This design was run with a modified .lib file in place of the original IHP SG13G2 PDK's. Gate delays, capacitances and power were changed (see the excerpt below), so these are not the results of the original IHP SG13G2. The PDK's .lef, .gds and wire RC files are unchanged.

## src/rtl/cpu_pkg.sv

```systemverilog
// cpu_pkg: shared widths, opcode constants and the fetch-state enum for the
// small 4-bit CPU. Imported by instruction_fetch and program_counter.
//
// Contents:
//   ADDR_W, DATA_W     program address width and instruction width
//   OP_*               opcode constants (upper nibble of an instruction)
//   fetch_state_t      fetch sequencer states

package cpu_pkg;

    localparam int ADDR_W = 4;
    localparam int DATA_W = 8;

    localparam logic [3:0] OP_HLT = 4'hF;
    localparam logic [3:0] OP_JNZ = 4'hC;
    localparam logic [3:0] OP_SUB = 4'h9;
    localparam logic [3:0] OP_LDA = 4'h1;

    typedef enum logic [2:0] {
        IDLE  = 3'd0,
        ADDR  = 3'd1,
        READ  = 3'd2,
        VALID = 3'd3,
        HALT  = 3'd4
    } fetch_state_t;

endpackage

```

## src/rtl/program_counter.sv

```systemverilog
// program_counter: 4-bit program counter with synchronous load and
// increment, asynchronous active-low reset to zero. Load wins over
// increment; the increment wraps 15 -> 0.
//
// Ports:
//   i_clk         clock, rising edge
//   i_reset_n     asynchronous active-low reset
//   i_inc         advance PC by one
//   i_load        load PC from i_load_value
//   i_load_value  load target
//   o_pc          current PC

module program_counter
    import cpu_pkg::*;
(
    input  logic              i_clk,
    input  logic              i_reset_n,
    input  logic              i_inc,
    input  logic              i_load,
    input  logic [ADDR_W-1:0] i_load_value,
    output logic [ADDR_W-1:0] o_pc
);

    logic [ADDR_W-1:0] pc_q;

    always_ff @(posedge i_clk or negedge i_reset_n) begin
        if (!i_reset_n) begin
            pc_q <= '0;
        end else if (i_load) begin
            pc_q <= i_load_value;
        end else if (i_inc) begin
            pc_q <= pc_q + 1'b1;
        end
    end

    assign o_pc = pc_q;

endmodule

```

## src/rtl/instruction_fetch.sv

```systemverilog
// instruction_fetch: fetch sequencer for the 4-bit CPU. Drives an address,
// strobes a read, latches the returned byte into IR, and presents it to the
// execute stage until that stage signals i_done. A retired HLT opcode parks
// the sequencer in HALT until reset.
//
// Optional feature: define FETCH_SINGLE_STEP_EN to add i_step; a retirement
// that would start the next fetch then also needs i_step high.
//
// Ports:
//   i_clk, i_reset_n   clock and asynchronous active-low reset
//   i_enable           fetch permitted
//   i_bus              program memory read data
//   i_done             execute stage finished the presented instruction
//   i_jump             load PC from i_jump_addr on retirement
//   i_jump_addr        jump target
//   i_step             (FETCH_SINGLE_STEP_EN only) single-step permit
//   o_address          program memory address (always PC)
//   o_read_n           active-low read strobe
//   o_opcode/o_operand IR[7:4] / IR[3:0]
//   o_instr_valid      IR holds an instruction awaiting execution
//   o_pc               current PC
//   o_halted           HLT retired (sticky until reset)

module instruction_fetch
    import cpu_pkg::*;
(
    input  logic              i_clk,
    input  logic              i_reset_n,
    input  logic              i_enable,
    input  logic [DATA_W-1:0] i_bus,
    input  logic              i_done,
    input  logic              i_jump,
    input  logic [ADDR_W-1:0] i_jump_addr,
`ifdef FETCH_SINGLE_STEP_EN
    input  logic              i_step,
`endif
    output logic [ADDR_W-1:0] o_address,
    output logic              o_read_n,
    output logic [3:0]        o_opcode,
    output logic [3:0]        o_operand,
    output logic              o_instr_valid,
    output logic [ADDR_W-1:0] o_pc,
    output logic              o_halted
);

    fetch_state_t      state_q, state_d;
    logic [DATA_W-1:0] ir_q;
    logic [ADDR_W-1:0] pc;
    logic              pc_inc;
    logic              pc_load;
    logic              start_ok;

    program_counter u_pc (
        .i_clk        (i_clk),
        .i_reset_n    (i_reset_n),
        .i_inc        (pc_inc),
        .i_load       (pc_load),
        .i_load_value (i_jump_addr),
        .o_pc         (pc)
    );

    // Permission to chain straight into the next fetch on retirement.
`ifdef FETCH_SINGLE_STEP_EN
    assign start_ok = i_step;
`else
    assign start_ok = 1'b1;
`endif

    always_ff @(posedge i_clk or negedge i_reset_n) begin
        if (!i_reset_n) begin
            state_q <= IDLE;
        end else begin
            state_q <= state_d;
        end
    end

    always_ff @(posedge i_clk or negedge i_reset_n) begin
        if (!i_reset_n) begin
            ir_q <= '0;
        end else if (state_q == READ) begin
            ir_q <= i_bus;
        end
    end

    // A retirement that is held back (single-step without i_step) does not
    // take the jump either, so a later retirement applies it exactly once.
    always_comb begin
        state_d = state_q;
        pc_inc  = 1'b0;
        pc_load = 1'b0;
        case (state_q)
            IDLE: begin
                if (i_enable) begin
                    state_d = ADDR;
                end
            end
            ADDR: begin
                state_d = READ;
            end
            READ: begin
                pc_inc  = 1'b1;
                state_d = VALID;
            end
            VALID: begin
                if (i_done) begin
                    if (ir_q[7:4] == OP_HLT) begin
                        state_d = HALT;
                    end else if (!i_enable) begin
                        pc_load = i_jump;
                        state_d = IDLE;
                    end else if (start_ok) begin
                        pc_load = i_jump;
                        state_d = ADDR;
                    end
                end
            end
            HALT: begin
                state_d = HALT;
            end
            default: begin
                state_d = IDLE;
            end
        endcase
    end

    // Outputs decode from state, PC and IR only; nothing passes through from inputs.
    assign o_address     = pc;
    assign o_pc          = pc;
    assign o_read_n      = (state_q != READ);
    assign o_instr_valid = (state_q == VALID);
    assign o_halted      = (state_q == HALT);
    assign o_opcode      = ir_q[7:4];
    assign o_operand     = ir_q[3:0];

endmodule
```

## config.mk

```make
export PLATFORM = ihp-sg13g2
export DESIGN_NAME = instruction_fetch
export DESIGN_NICKNAME = d
export VERILOG_FILES = /design/src/rtl/cpu_pkg.sv /design/src/rtl/program_counter.sv /design/src/rtl/instruction_fetch.sv
export SDC_FILE = /design/constraint.sdc
export NUM_CORES = 1
export LEC_CHECK = 0
export ABC_AREA = 1
export BUFFER_PORTS_ARGS = -buffer_cell sg13g2_buf_2
export CAP_MARGIN = 30
export CORE_AREA = 20 20 83 86
export CTS_BUF_LIST = sg13g2_buf_4 sg13g2_buf_8
export CTS_CLUSTER_SIZE = 8
export DETAILED_ROUTE_END_ITERATION = 8
export DIE_AREA = 0 0 103 106
export LIB_FILES = /design/modified/sg13g2_stdcell_typ_1p20V_25C.lib
export SYNTH_ARGS = -nofsm -noshare
export SYNTH_HDL_FRONTEND = slang
export SYNTH_SLANG_ARGS = --single-unit
export TNS_END_PERCENT = 50
```

## constraint.sdc

```tcl
create_clock -name i_clk -period 1.07 [get_ports i_clk]
set_input_delay 0.107 -clock i_clk [delete_from_list [all_inputs] [get_ports i_clk]]
set_output_delay 0.107 -clock i_clk [all_outputs]
set_load 0.01 [all_outputs]
```

## ihp-sg13g2_excerpts/config.mk

```make
# From ihp-sg13g2/config.mk (excerpt)
# The design's config.mk overrides what is set with ?=.
export DONT_USE_CELLS += \
sg13g2_lgcp_1 \
sg13g2_sighold \
sg13g2_slgcp_1 \
sg13g2_dfrbp_2
export MIN_ROUTING_LAYER    ?= Metal2
export MAX_ROUTING_LAYER    ?= Metal5
```

## ihp-sg13g2_excerpts/tech.lef

```lef
# From ihp-sg13g2/lef/sg13g2_tech.lef (excerpt)
LAYER Metal2
  TYPE ROUTING ;
  DIRECTION VERTICAL ;
  PITCH 0.48 ;
  WIDTH 0.20 ;
END Metal2
LAYER Metal3
  TYPE ROUTING ;
  DIRECTION HORIZONTAL ;
  PITCH 0.42 ;
  WIDTH 0.20 ;
END Metal3
LAYER Metal4
  TYPE ROUTING ;
  DIRECTION VERTICAL ;
  PITCH 0.48 ;
  WIDTH 0.20 ;
END Metal4
LAYER Metal5
  TYPE ROUTING ;
  DIRECTION HORIZONTAL ;
  PITCH 0.42 ;
  WIDTH 0.20 ;
END Metal5
# From ihp-sg13g2/lef/sg13g2_stdcell.lef (excerpt)
SITE CoreSite
  CLASS CORE ;
  SIZE 0.48 BY 3.78 ;
END CoreSite
```

## ihp-sg13g2_excerpts/setRC.tcl

```tcl
# From ihp-sg13g2/setRC.tcl (excerpt)
# kohm/um and pF/um, for estimates until the routed wires are extracted.
set_layer_rc -layer Metal2 -resistance 2.53519E-03 -capacitance 1.69121E-04
set_layer_rc -layer Metal3 -resistance 1.54329E-03 -capacitance 1.82832E-04
set_layer_rc -layer Metal4 -resistance 6.31424E-04 -capacitance 1.66454E-04
set_layer_rc -layer Metal5 -resistance 6.84051E-04 -capacitance 8.57431E-05
set_wire_rc -signal -resistance 2.07259E-03 -capacitance 1.73072E-04
set_wire_rc -clock -resistance 2.48603E-03 -capacitance 1.44812E-04
```

## ihp-sg13g2_excerpts/modified/cells.lib

```liberty
/* modified .lib (not the original values) */
/* An excerpt, not the whole library; the values are the modified ones that the flow read. It holds,
   for a selection of cell families, the type with the most total area after synthesis of run 1.
   Some cells of the worst setup path after synthesis of run 1 are included. Some of that path's
   arcs have their delay table, with only the index points near the path's slews and loads. Further
   tables are examples, with their first few index points only. Everything else is left out. */
/* /design/modified/sg13g2_stdcell_typ_1p20V_25C.lib (modified) */
library (sg13g2_stdcell_typ_1p20V_25C) {
  delay_model : table_lookup;
  capacitive_load_unit (1,pf);
  leakage_power_unit : "1pW";
  time_unit : "1ns";
  voltage_unit : "1V";
  input_threshold_pct_fall : 50;
  input_threshold_pct_rise : 50;
  nom_voltage : 1.2;
  output_threshold_pct_fall : 50;
  output_threshold_pct_rise : 50;
  slew_lower_threshold_pct_fall : 20;
  slew_lower_threshold_pct_rise : 20;
  slew_upper_threshold_pct_fall : 80;
  slew_upper_threshold_pct_rise : 80;
  power_lut_template (POWER_7x7ds1) {
    variable_1 : input_transition_time;
    variable_2 : total_output_net_capacitance;
  }
  lu_table_template (TIMING_DELAY_7x7ds1) {
    variable_1 : input_net_transition;
    variable_2 : total_output_net_capacitance;
  }
  power_lut_template (passive_POWER_7x1ds1) {
    variable_1 : input_transition_time;
  }
  cell (sg13g2_a21oi_1) {
    area : 9.072;
    cell_leakage_power : 261.008;
    pin (Y) {
      direction : "output";
      function : "!((A1*A2)+B1)";
      timing () {
        related_pin : "A1";
        timing_sense : negative_unate;
        timing_type : combinational;
        cell_rise (TIMING_DELAY_7x7ds1) {
          index_1 ("0.0186, 0.0966, 0.174");
          index_2 ("0.001, 0.0234, 0.039");
          values ( \
            "0.0534776, 0.203721, 0.306359", \
            "0.0828185, 0.240725, 0.343846", \
            "0.0988797, 0.271835, 0.376268" \
          );
        }
      }
    }
    pin (A1) {
      direction : "input";
      capacitance : 0.00235086;
      rise_capacitance : 0.00232902;
      fall_capacitance : 0.0023727;
    }
    pin (A2) {
      direction : "input";
      capacitance : 0.0023786;
      rise_capacitance : 0.00241474;
      fall_capacitance : 0.00234246;
    }
    pin (B1) {
      direction : "input";
      capacitance : 0.00224507;
      rise_capacitance : 0.00230006;
      fall_capacitance : 0.00219008;
    }
  }
  cell (sg13g2_buf_1) {
    area : 7.2576;
    cell_leakage_power : 193.055;
    pin (X) {
      direction : "output";
      function : "A";
      timing () {
        related_pin : "A";
        timing_sense : positive_unate;
        timing_type : combinational;
        cell_rise (TIMING_DELAY_7x7ds1) {
          index_1 ("0.0186, 0.0966");
          index_2 ("0.001, 0.0234, 0.039");
          values ( \
            "0.056162, 0.130306, 0.179547", \
            "0.093761, 0.168628, 0.217949" \
          );
        }
      }
    }
    pin (A) {
      direction : "input";
      capacitance : 0.00199178;
      rise_capacitance : 0.0020176;
      fall_capacitance : 0.00196596;
    }
  }
  cell (sg13g2_dfrbpq_1) {
    area : 48.9888;
    cell_leakage_power : 1077.19;
    pin (Q) {
      direction : "output";
      function : "IQ";
      timing () {
        related_pin : "CLK";
        timing_sense : non_unate;
        timing_type : rising_edge;
        cell_rise (TIMING_DELAY_7x7ds1) {
          index_1 ("0.0186, 0.0966");
          index_2 ("0.001, 0.0234");
          values ( \
            "0.139118, 0.197185", \
            "0.172556, 0.231135" \
          );
        }
      }
    }
    pin (CLK) {
      direction : "input";
      capacitance : 0.00282507;
      rise_capacitance : 0.00302874;
      fall_capacitance : 0.00258746;
      internal_power () {
        rise_power (passive_POWER_7x1ds1) {
          index_1 ("0.0186, 0.0966");
          values ( \
            "0.00839557, 0.00810198" \
          );
        }
      }
    }
    pin (D) {
      direction : "input";
      capacitance : 0.00144801;
      rise_capacitance : 0.00143772;
      fall_capacitance : 0.00145831;
    }
    pin (RESET_B) {
      direction : "input";
      capacitance : 0.00518839;
      rise_capacitance : 0.00519852;
      fall_capacitance : 0.00517995;
    }
    ff (IQ,IQN) {
      clear : "RESET_B'";
      clocked_on : "CLK";
      next_state : "D";
    }
  }
  cell (sg13g2_inv_1) {
    area : 5.4432;
    cell_leakage_power : 118.446;
    pin (Y) {
      direction : "output";
      function : "!(A)";
      internal_power () {
        related_pin : "A";
        rise_power (POWER_7x7ds1) {
          index_1 ("0.0186, 0.0966, 0.174");
          index_2 ("0.001, 0.0234");
          values ( \
            "0.000971757, 0.00124962", \
            "0.000971469, 0.00109494", \
            "0.0010889, 0.0010593" \
          );
        }
      }
    }
    pin (A) {
      direction : "input";
      capacitance : 0.00289612;
      rise_capacitance : 0.00294839;
      fall_capacitance : 0.00284387;
    }
  }
  cell (sg13g2_inv_2) {
    area : 7.2576;
    pin (Y) {
      direction : "output";
      function : "!(A)";
      timing () {
        related_pin : "A";
        timing_sense : negative_unate;
        timing_type : combinational;
        cell_rise (TIMING_DELAY_7x7ds1) {
          index_1 ("0.0966, 0.174");
          index_2 ("0.001, 0.0468, 0.078");
          values ( \
            "0.0417427, 0.157128, 0.212904", \
            "0.0512449, 0.19853, 0.261" \
          );
        }
        cell_fall (TIMING_DELAY_7x7ds1) {
          index_1 ("0.0186, 0.0966");
          index_2 ("0.001, 0.0468");
          values ( \
            "0.0214555, 0.088867", \
            "0.0424304, 0.145389" \
          );
        }
      }
    }
    pin (A) {
      direction : "input";
      capacitance : 0.00573163;
      rise_capacitance : 0.00583416;
      fall_capacitance : 0.00562908;
    }
  }
  cell (sg13g2_nand2_1) {
    area : 7.2576;
    cell_leakage_power : 153.554;
    pin (Y) {
      direction : "output";
      function : "!(A*B)";
      internal_power () {
        related_pin : "B";
        rise_power (POWER_7x7ds1) {
          index_1 ("0.0186, 0.0966");
          index_2 ("0.001, 0.0234");
          values ( \
            "0.00157288, 0.00169185", \
            "0.00144987, 0.00158208" \
          );
        }
      }
    }
    pin (A) {
      direction : "input";
      capacitance : 0.00259734;
      rise_capacitance : 0.00263488;
      fall_capacitance : 0.0025598;
    }
    pin (B) {
      direction : "input";
      capacitance : 0.00268031;
      rise_capacitance : 0.00278643;
      fall_capacitance : 0.00257418;
    }
  }
  cell (sg13g2_nand2_2) {
    area : 10.8864;
    pin (Y) {
      direction : "output";
      function : "!(A*B)";
      timing () {
        related_pin : "A";
        timing_sense : negative_unate;
        timing_type : combinational;
        cell_rise (TIMING_DELAY_7x7ds1) {
          index_1 ("0.0186, 0.0966, 0.174");
          index_2 ("0.001, 0.0468");
          values ( \
            "0.017787, 0.075423", \
            "0.0339056, 0.112536", \
            "0.0416937, 0.141778" \
          );
        }
      }
      timing () {
        related_pin : "B";
        timing_sense : negative_unate;
        timing_type : combinational;
        cell_fall (TIMING_DELAY_7x7ds1) {
          index_1 ("0.0186, 0.0966");
          index_2 ("0.001, 0.0468");
          values ( \
            "0.0291796, 0.115871", \
            "0.0498993, 0.148033" \
          );
        }
      }
    }
    pin (A) {
      direction : "input";
      capacitance : 0.00503246;
      rise_capacitance : 0.0051158;
      fall_capacitance : 0.00494913;
    }
    pin (B) {
      direction : "input";
      capacitance : 0.00514182;
      rise_capacitance : 0.00535708;
      fall_capacitance : 0.00492655;
    }
  }
  cell (sg13g2_nor2_2) {
    area : 10.8864;
    cell_leakage_power : 316.795;
    pin (Y) {
      direction : "output";
      function : "!(A+B)";
      timing () {
        related_pin : "B";
        timing_sense : negative_unate;
        timing_type : combinational;
        cell_rise (TIMING_DELAY_7x7ds1) {
          index_1 ("0.0186, 0.0966, 0.174");
          index_2 ("0.001, 0.0234, 0.039, 0.0648");
          values ( \
            "0.0434853, 0.139044, 0.202965, 0.307665", \
            "0.0722189, 0.186539, 0.251895, 0.357329", \
            "0.0870044, 0.226258, 0.297395, 0.405733" \
          );
        }
      }
    }
    pin (A) {
      direction : "input";
      capacitance : 0.00562922;
      rise_capacitance : 0.00558487;
      fall_capacitance : 0.00567357;
    }
    pin (B) {
      direction : "input";
      capacitance : 0.00543619;
      rise_capacitance : 0.00557859;
      fall_capacitance : 0.00529378;
    }
  }
  cell (sg13g2_o21ai_1) {
    area : 9.072;
    cell_leakage_power : 277.342;
    pin (Y) {
      direction : "output";
      function : "!((A1+A2)*B1)";
      timing () {
        related_pin : "A1";
        timing_sense : negative_unate;
        timing_type : combinational;
        cell_rise (TIMING_DELAY_7x7ds1) {
          index_1 ("0.0186, 0.0966");
          index_2 ("0.001, 0.0234, 0.039");
          values ( \
            "0.0634994, 0.212446, 0.314435", \
            "0.0905809, 0.24323, 0.345488" \
          );
        }
      }
    }
    pin (A1) {
      direction : "input";
      capacitance : 0.0034727;
      rise_capacitance : 0.00356811;
      fall_capacitance : 0.00337729;
    }
    pin (A2) {
      direction : "input";
      capacitance : 0.00344082;
      rise_capacitance : 0.00363337;
      fall_capacitance : 0.00324827;
    }
    pin (B1) {
      direction : "input";
      capacitance : 0.00330592;
      rise_capacitance : 0.00339861;
      fall_capacitance : 0.00321323;
    }
  }
  cell (sg13g2_xor2_1) {
    area : 14.5152;
    cell_leakage_power : 341.911;
    pin (X) {
      direction : "output";
      function : "(A^B)";
      timing () {
        related_pin : "A";
        timing_sense : non_unate;
        timing_type : combinational;
        cell_rise (TIMING_DELAY_7x7ds1) {
          index_1 ("0.0186, 0.0966");
          index_2 ("0.001, 0.0234");
          values ( \
            "0.0481555, 0.156347", \
            "0.0716185, 0.183489" \
          );
        }
      }
    }
    pin (A) {
      direction : "input";
      capacitance : 0.00689432;
      rise_capacitance : 0.00697638;
      fall_capacitance : 0.00681226;
    }
    pin (B) {
      direction : "input";
      capacitance : 0.00616273;
      rise_capacitance : 0.00626012;
      fall_capacitance : 0.00606534;
    }
  }
}
```

Results with the modified .lib:
==> Cells and area after synthesis of run 1, for the excerpt's cell types <==
{ "synth_cells_by_type": {"columns": ["lib_cell", "n", "total_area_um2"], "rows": [
  ["dfrbpq_1", 15, 734.8],
  ["nand2_1", 30, 217.7],
  ["inv_1", 23, 125.2],
  ["o21ai_1", 8, 72.6],
  ["buf_1", 4, 29.0],
  ["nand2_2", 2, 21.8],
  ["inv_2", 2, 14.5],
  ["xor2_1", 1, 14.5],
  ["nor2_2", 1, 10.9],
  ["a21oi_1", 1, 9.1],
  ["types not in the excerpt (6)", 24, 237.7],
  ["all cells", 111, 1487.8]
]} }

==> Slew, load and delay along the worst setup path after synthesis of run 1 <==
No wires, ideal clock.
{ "synth_path_start": {"kind": "reg-to-reg", "launch_clock_arrival_ns": 0.0000} }
{ "synth_path_arcs": {"columns": ["lib_cell", "pins", "edges", "in_slew_ns", "fanout", "load_cap_pF", "cell_delay_ns", "t_out_ns"], "rows": [
  ["dfrbpq_1", "CLK to Q", "rise to rise", 0.0000, 6, 0.0196, 0.1794, 0.1794],
  ["nand2_2", "B to Y", "rise to fall", 0.0790, 1, 0.0053, 0.0542, 0.2336],
  ["nor2_2", "B to Y", "fall to rise", 0.0301, 7, 0.0261, 0.1572, 0.3908],
  ["nand3_1", "A to Y", "rise to fall", 0.1748, 5, 0.0160, 0.1716, 0.5624],
  ["inv_2", "A to Y", "fall to rise", 0.1490, 2, 0.0078, 0.0684, 0.6308],
  ["nand2b_2", "B to Y", "rise to fall", 0.0561, 1, 0.0050, 0.0411, 0.6719],
  ["nand2_2", "A to Y", "fall to rise", 0.0303, 1, 0.0058, 0.0266, 0.6985],
  ["inv_2", "A to Y", "rise to fall", 0.0256, 1, 0.0015, 0.0240, 0.7226]
]} }
{ "synth_path_end": {"arrival_time_ns": 0.7226, "t_required_ns": 0.9676, "setup_slack_ns": 0.2450} }

Results with the modified .lib:
==> run_results.csv, run 1 <==
group,metric,value,unit
status,outcome,"complete, no violations",
logic_synthesis,synth_commonest_cells,"nand2_1, inv_1, dfrbpq_1",
critical_path,reg2reg_depth,6,
logic_synthesis,synth_top_area_cell,"dfrbpq_1",
drt,drt_pass1_iterations,4,
worst_hold_path,hold_start,"i_jump_addr[3]",
drt,vias,747,
logic_synthesis,synth.avg_cell_area,13.4,um^2
logic_synthesis,ys_seq_area_frac,0.494,
worst_hold_path,hold_depth,3,
grt,grt_pass1_vias,733,
floorplan,die_y,106,um
clocking,cts_max_level,2,
pwr,pwr-share-seq,0.470,
grt,grt_overflow_total,0,
critical_path,r2r-start,"state_q[0]",
floorplan,placementRows,16,
logic_synthesis,yosys.cell_count.top_type,"nand2_1",
grt,grt_pass1_wl,4590,um
timing,finalCritPeriodShare,0.899,
pwr,power_density,1100,mW/mm^2
logic_synthesis,synth_area,0.00149,mm^2
logic_synthesis,yosysUniqueCellTypes,16,
critical_path,r2r-end,"ir_q[5]",
drt,postRouteAntennaNets,0,
pwr,ir_drop,13.3,mV
timing,tightest_slew,0.189,ns
cells_and_area,fill_cells,244,
timing,tns,0,ns
pwr,clockPowerShare,0.126,
floorplan,die_area,0.0109,mm^2
timing,worst_clock_skew,0.00364,ns
pwr,swShare,0.361,
cells_and_area,area_growth_syn_to_layout,28.4,%
logic_synthesis,yosys-top-cells-area,"dfrbpq_1, nand2_1, inv_1",
logic_synthesis,yosysWarnings,1,
logic_synthesis,syn_inst,111,
pwr,leakage,170,nW
clocking,cts_tree,"built",
logic_synthesis,ys_seq_elements,15,
timing,fin_crit,0.962,ns
cells_and_area,antenna_cells,0,
clocking,numCtsBuffers,5,
timing,finalMaxSlewViolations,0,
worst_hold_path,min_path_type,"in -> reg",
critical_path,start_kind,"flip-flop",
critical_path,end_kind,"output pin",
grt,track_usage,0.0412,
floorplan,core-area,0.00377,mm^2
logic_synthesis,synth_compound_area_frac,0.0549,
timing,fmax,1.04,GHz
logic_synthesis,synthXorXnorAreaFrac,0.00976,
placement,postPlaceCellArea,0.00179,mm^2
worst_hold_path,holdPathEnd,"u_pc.o_pc[3]",
grt,grt_max_degree,9,
pwr,internal-power,1.34,mW
placement,dp_hpwl,2500,um
logic_synthesis,synth_ff_type,"dfrbpq_1",
placement,place_congestion,0.560,
logic_synthesis,synth_comb_area_leader,"simple AND/OR/NAND/NOR gates",
floorplan,die_w,103,um
drt,routed_wl,3050,um
cells_and_area,finalInstanceArea,0.00191,mm^2
logic_synthesis,synth_nets,128,
clocking,cts.sinks,15,
pwr,power_frac_comb,0.405,
clocking,cts_buffer_depth,2,
timing,setup_viol,0,
critical_path,worst-endpoint-arrival,0.86,ns
logic_synthesis,muxShareOfSynthArea,0,
drt,avgViaCountPerCell,4.79,
critical_path,r2r_slack,0.20,ns
floorplan,taps,0,
timing,timing.slew.headroom,0.925,
drt,drc_errors,0,
cells_and_area,drive_gt1_frac,0.321,
clocking,clk_pin_slew,0.04,ns
pwr,p_switching,0.755,mW
grt,antenna_found_initial,0,
drt,drt_iter0_drc,54,
logic_synthesis,yosys.area_share.simple,0.309,
cells_and_area,fin_nets,174,
floorplan,io_pins,36,
timing,rsz0062_at_grt,"false",
run,maxCapViolCount,0,
placement,io_buffers,35,
clocking,clock-root-buffer,"buf_4",
timing,hold_violations,0,
critical_path,worst-setup-path-type,"reg -> out",
critical_path,required,0.96,ns
timing,drv_fanout,0,
logic_synthesis,synth_top_area_frac,0.494,
floorplan,start_util,0.394,
critical_path,cp_max_fo,8,
clocking,clkLatencyLatePin,0.21,ns
drt,wl_per_cell,19.6,um
-- state kept, by name (all words and copies together), names as in the netlist --
signal / count
ir_q: 8
u_pc.o_pc: 4
state_q: 3
-- critical path: stages (launching register included) --
cell and delay, ns:
dfrbpq_1 0.18, inv_2 0.07, nand3_1 0.08, buf_2 0.11, buf_4 0.10, buf_2 0.10
-- layout make-up --
type	instances	area [um^2]	area share
inverter	25	143	0.0750
timing repair buffer	45	399	0.209
sequential	15	735	0.385
clock buffer	5	72.6	0.0380
multi-input combinational	65	555	0.291
clock inverter	1	5.44	0.00285
-- cells by family after synthesis --
| logic type | Yosys count |
|---|---|
| compound gates | 9 |
| xor+xnor | 1 |
| buf+inv | 31 |
| flops | 15 |
| simple gates | 55 |
-- cell usage in the layout (no fill, tap or decap) --
master     n
buf_2     36
nand2_1   30
inv_1     22
dfrbpq_1  15
nand3_1   10
o21ai_1    8
buf_1      8
nand2b_1   7
buf_4      6
inv_2      4
nand4_1    3
nand2_2    2
nor2_2     1
nor2_1     1
a21oi_1    1
nand2b_2   1
xor2_1     1
-- per-stage QoR --
stage          instances  hold WS (ns)  worst slack [ns]  utilization  total power [mW]
2_1_floorplan        111         0.193             0.245            -              1.49
3_3_place_gp         146         0.246             0.176        0.475              1.79
5_1_grt              156        0.0558          0.000134        0.506              2.26
3_5_place_dp         146         0.248             0.124        0.475              1.81
6_report             156        0.0614             0.108        0.506              2.09
4_1_cts              153        0.0576            0.0133        0.498              2.09
-- how the worst max path moves through the flow --
stage                     from      endpoint  slack (ns)  cells past startpoint
CTS                 state_q[0]      o_read_n        0.01                      5
global placement    state_q[0]      o_read_n        0.18                      5
finish              state_q[0]      o_read_n        0.11                      5
floorplan           state_q[1]  u_pc.o_pc[0]        0.25                      7
detailed placement  state_q[0]      o_read_n        0.12                      5
global route        state_q[0]      o_read_n      0.0001                      5
-- what timing repair did --
| item | CTS | global route |
|---|---|---|
| pin swaps | 1 | 1 |
| gates cloned | 0 | 0 |
| resized for setup | 2 | 3 |
| endpoints found under the setup margin | 1 | 1 |
| setup buffers | 1 | 3 |
| hold buffers | 0 | 0 |
-- power by group through the flow --
| stage | clock, mW | sequential (mW) | combinational, mW |
|---|---|---|---|
| after floorplan | 0 | 1.01 | 0.489 |
| after global routing | 0.290 | 1.01 | 0.958 |
| after detailed placement | 0 | 0.990 | 0.822 |
| final | 0.263 | 0.983 | 0.847 |
| after CTS | 0.271 | 0.987 | 0.837 |
| after global placement | 0 | 0.982 | 0.807 |
-- routing by layer --
layer,GRT usage,wire (um),vias up
Metal1,-,-,432
Metal2,0.0952,1590,313
Metal3,0.0727,1440,2
Metal4,0,24,0
Metal5,0,0,-
Note: power is estimated with default switching activity, not from simulation.
==> run 2, diff against run 1 <==
- GPL_TIMING_DRIVEN: unset -> 0
Results with the modified .lib:
==> run_results.csv, run 2 (synthesis results as in run 1) <==
group,metric,value,unit
critical_path,worst-setup-path-type,"reg -> out",
placement,postPlaceCellArea,0.00183,mm^2
drt,drt_iter0_drc,29,
floorplan,die_y,106,um
clocking,clk_pin_slew,0.04,ns
timing,fmax,0.988,GHz
timing,timing.slew.headroom,0.894,
grt,grt_pass1_vias,835,
critical_path,end_kind,"output pin",
drt,wl_per_cell,20.0,um
cells_and_area,final_common_cell,"buf_2",
pwr,power.total,2.20,mW
timing,hold_violations,0,
drt,wl_metal4,63,um
cells_and_area,finalInstanceArea,0.00200,mm^2
cells_and_area,drive_gt1_frac,0.342,
cells_and_area,largest_reg_flops,8,
clocking,numCtsBuffers,5,
drt,routed_wl,3230,um
grt,grt_pass1_wl,4910,um
drt,avgViaCountPerCell,4.86,
grt,grt_overflow_total,0,
placement,place_congestion,0.556,
drt,wl_metal3,1500,um
timing,fin_crit,1.01,ns
drt,drc_errors,0,
floorplan,die_area,0.0109,mm^2
worst_hold_path,hold_depth,3,
floorplan,die_w,103,um
floorplan,taps,0,
critical_path,start_kind,"flip-flop",
critical_path,required,0.96,ns
grt,grt_max_degree,9,
timing,setup_viol,0,
critical_path,critPathBufInv,5,
cells_and_area,largest_register,"ir_q",
drt,wl_metal2,1670,um
placement,io_buffers,35,
clocking,clock-root-buffer,"buf_4",
cells_and_area,area_growth_syn_to_layout,34.3,%
clocking,cts_tree,"built",
drt,drt_pass1_iterations,5,
run,maxCapViolCount,0,
drt,postRouteAntennaNets,0,
placement,dp_worst_setup_slack,-0.149,ns
clocking,clkLatencyLatePin,0.20,ns
clocking,cts_max_level,2,
timing,worst_clock_skew,0.00283,ns
critical_path,setup.worst_path.start,"state_q[2]",
timing,finalCritPeriodShare,0.946,
grt,track_usage,0.0425,
drt,vias,783,
critical_path,reg2reg_depth,8,
critical_path,path_cells,"inv_4 -> nand3_1 -> buf_4 -> buf_8 -> buf_4 -> buf_8",
cells_and_area,ff_latch_area,740,um^2
clocking,cts.sinks,15,
worst_hold_path,min_path_type,"in -> reg",
critical_path,path_delay_family,"buffers and inverters",
worst_hold_path,hold_start,"i_jump_addr[3]",
critical_path,crit_slowest_cell,"dfrbpq_2",
critical_path,r2r-start,"state_q[0]",
pwr,ir_drop,17.8,mV
cells_and_area,fin_nets,179,
grt,antenna_found_initial,0,
timing,fin_ws,0.0576,ns
pwr,leakage,170,nW
floorplan,start_util,0.394,
timing,drv_fanout,0,
cells_and_area,antenna_cells,0,
critical_path,path_depth,6,
critical_path,cpPeakStageDelay,0.18,ns
floorplan,core-area,0.00377,mm^2
timing,finalMaxSlewViolations,0,
cells_and_area,multi_input_area,555,um^2
cells_and_area,most-common-layout-cells,"buf_2, nand2_1, inv_1",
timing,hold_ws,0.0591,ns
timing,tightest_slew,0.266,ns
cells_and_area,final_core_util,0.529,
cells_and_area,fill_cells,237,
pwr,power_density,1100,mW/mm^2
timing,tns,0,ns
placement,dp_hpwl,2490,um
clocking,cts_buffer_depth,2,
status,outcome,"complete, no violations",
floorplan,placementRows,16,
critical_path,cp_max_fo,8,
clocking,cts_hold_buffers,0,
critical_path,worst-endpoint-arrival,0.91,ns
cells_and_area,fin_cells,161,
placement,dp.cells,150,
floorplan,io_pins,36,
[run 2: cell count changes in the layout (fill, tap and decap cells not counted), sizes merged]
cell | before | now
buf | 50 | 55
[run 2: cell type report]
type / count / share of cell area
Buffer: 6 / 0.0291
Clock buffer: 5 / 0.0363
Clock inverter: 1 / 0.00272
Inverter: 25 / 0.0754
Multi-Input combinational cell: 65 / 0.278
Sequential cell: 15 / 0.371
Timing Repair Buffer: 44 / 0.208
[run 2: power by group]
group | internal, mW | switching (mW)
logic | 0.425 | 0.525
registers | 0.858 | 0.132
clock network | 0.130 | 0.134
total | 1.41 | 0.791
[run 2: worst register-to-register path, stage delays in order (launching register included)]
cell and delay, ns:
dfrbpq_2 0.18, buf_1 0.09, nand2_2 0.04, nor2_2 0.16
nand3_1 0.23, inv_2 0.08, nand2b_2 0.05, nand2_2 0.03
inv_2 0.03
[run 2: path summary, 6_finish.rpt]
kind,slack (ns),to
min in group asynchronous,0.35,state_q[2]
min,0.06,u_pc.o_pc[3]
max,0.06,o_read_n
max in group asynchronous,0.39,ir_q[6]
min reg2reg,0.26,ir_q[2]
max reg2reg,0.09,u_pc.o_pc[0]
[run 2: layer usage]
layer | GRT usage | up-vias | share of wire
Metal5 | 0 | - | 0
Metal4 | 0 | 0 | 0.020
Metal2 | 0.103 | 325 | 0.52
Metal3 | 0.0711 | 14 | 0.46
Metal1 | - | 444 | -
[run 2: repair_timing]
action | 4_1_cts | 5_1_grt
pin swaps | 0 | 1
gates resized for setup | 6 | 6
setup buffers | 1 | 4
endpoints found under the setup margin | 8 | 8
hold endpoints to repair | 0 | 0
==> run 3, diff against run 2 <==
- clock period: 1.07 -> 1 ns (I/O delays scaled with it)
Results with the modified .lib:
==> run_results.csv, run 3 (synthesis results as in run 1) <==
group,metric,value,unit
floorplan,die_w,103,um
floorplan,die_y,106,um
timing,timing.slew.headroom,0.895,
timing,finalMaxSlewViolations,0,
pwr,ir_drop,19.0,mV
cells_and_area,largest_reg_flops,8,
status,outcome,"complete, no violations",
timing,tightest_slew,0.262,ns
clocking,clk_pin_slew,0.04,ns
floorplan,io_pins,36,
drt,drt_pass1_iterations,4,
timing,fmax,1.02,GHz
drt,avgViaCountPerCell,4.86,
timing,rsz0062_at_grt,"true",
critical_path,reg2reg_depth,7,
cells_and_area,final_core_util,0.538,
drt,postRouteAntennaNets,0,
timing,setup_viol,0,
drt,wl_per_cell,19.9,um
critical_path,r2r_slack,0.07,ns
clocking,clock-root-buffer,"buf_4",
cells_and_area,fin_nets,179,
drt,routed_wl,3210,um
critical_path,worst-setup-path-type,"reg -> out",
clocking,cts.sinks,15,
cells_and_area,antenna_cells,0,
critical_path,worst-endpoint-arrival,0.88,ns
worst_hold_path,hold_depth,3,
grt,grt_max_degree,9,
cells_and_area,final_common_cell,"buf_2",
cells_and_area,area_growth_syn_to_layout,36.5,%
timing,hold_ws,0.0518,ns
pwr,power_density,1180,mW/mm^2
drt,drc_errors,0,
timing,hold_violations,0,
grt,antenna_found_initial,0,
grt,grt_pass1_wl,4990,um
critical_path,end_kind,"output pin",
placement,place_congestion,0.556,
timing,drv_fanout,0,
pwr,leakage,169,nW
drt,drt_iter0_drc,26,
floorplan,start_util,0.394,
timing,worst_clock_skew,0.00237,ns
clocking,numCtsBuffers,5,
timing,fin_crit,0.984,ns
floorplan,die_area,0.0109,mm^2
placement,io_buffers,35,
floorplan,taps,0,
clocking,clkLatencyLatePin,0.20,ns
clocking,cts_buffer_depth,2,
cells_and_area,drive_gt1_frac,0.348,
clocking,cts_max_level,2,
grt,grt_overflow_total,0,
run,maxCapViolCount,0,
floorplan,core-area,0.00377,mm^2
placement,dp_hpwl,2490,um
cells_and_area,largest_register,"ir_q",
timing,finalCritPeriodShare,0.984,
grt,grt_pass1_vias,840,
drt,vias,782,
clocking,cts_hold_buffers,0,
critical_path,cp_max_fo,8,
critical_path,required,0.90,ns
floorplan,placementRows,16,
clocking,cts_tree,"built",
worst_hold_path,min_path_type,"in -> reg",
grt,track_usage,0.0431,
critical_path,start_kind,"flip-flop",
cells_and_area,most-common-layout-cells,"buf_2, nand2_1, inv_1",
-- run 3: cell types whose count changed in the layout (fill, tap and decap cells not counted) --
cell | previous run | this run
buf_4 | 7 | 6
buf_1 | 11 | 10
buf_2 | 35 | 36
buf_16 | 0 | 1
-- run 3: routing by layer --
metal	GRT usage	routed length (um)	vias up	part of all wire
Metal1	-	-	445	-
Metal2	0.105	1660	323	0.52
Metal3	0.0718	1490	14	0.46
Metal4	0	58	0	0.018
Metal5	0	0	-	0
-- run 3: power by group --
group | total (mW) | internal (mW) | switching (mW)
Sequential | 1.06 | 0.918 | 0.144
Clock | 0.282 | 0.139 | 0.143
Combinational | 1.06 | 0.497 | 0.564
Total | 2.40 | 1.55 | 0.851
-- run 3: final timing paths --
| check | from | endpoint |
|---|---|---|
| min in group asynchronous | i_reset_n | state_q[2] |
| hold / removal | i_jump_addr[3] | u_pc.o_pc[3] |
| max in group asynchronous | i_reset_n | ir_q[6] |
| setup / recovery | state_q[2] | o_read_n |
| hold reg to reg | ir_q[2] | ir_q[2] |
| setup reg to reg | state_q[2] | ir_q[1] |
-- run 3: timing repair --
action,CTS,global route
pin swaps,1,1
resized for setup,13,1
endpoints found under the setup margin,10,8
setup buffers,3,2
-- run 3: through the flow --
stage | power, mW | instances | setup slack, ns | area (um^2) | TNS (ns)
after global placement | 1.95 | 146 | 0.0979 | 1810 | 0
after CTS | 2.39 | 159 | 0.00418 | 1990 | 0
final | 2.40 | 161 | 0.0155 | 2030 | 0
after detailed placement | 1.99 | 150 | -0.219 | 1830 | -1.31
after floorplan | 1.60 | 111 | 0.175 | 1490 | 0
after global routing | 2.61 | 161 | -0.0513 | 2030 | -0.0608
-- run 3: critical path, cell delays in order (launching register included) --
cell	delay, ns
dfrbpq_2	0.18
inv_4	0.04
nand3_1	0.09
buf_4	0.12
buf_16	0.09
buf_8	0.08
buf_8	0.08
-- run 3: area by class of cell --
| class | count | area, um^2 |
|---|---|---|
| Fill cell | 233 | 1740 |
| Sequential cell | 15 | 740 |
| Multi-Input combinational cell | 65 | 555 |
| Timing Repair Buffer | 44 | 439 |
| Inverter | 25 | 151 |
| Clock buffer | 5 | 72.6 |
| Buffer | 6 | 67.1 |
| Clock inverter | 1 | 5.44 |
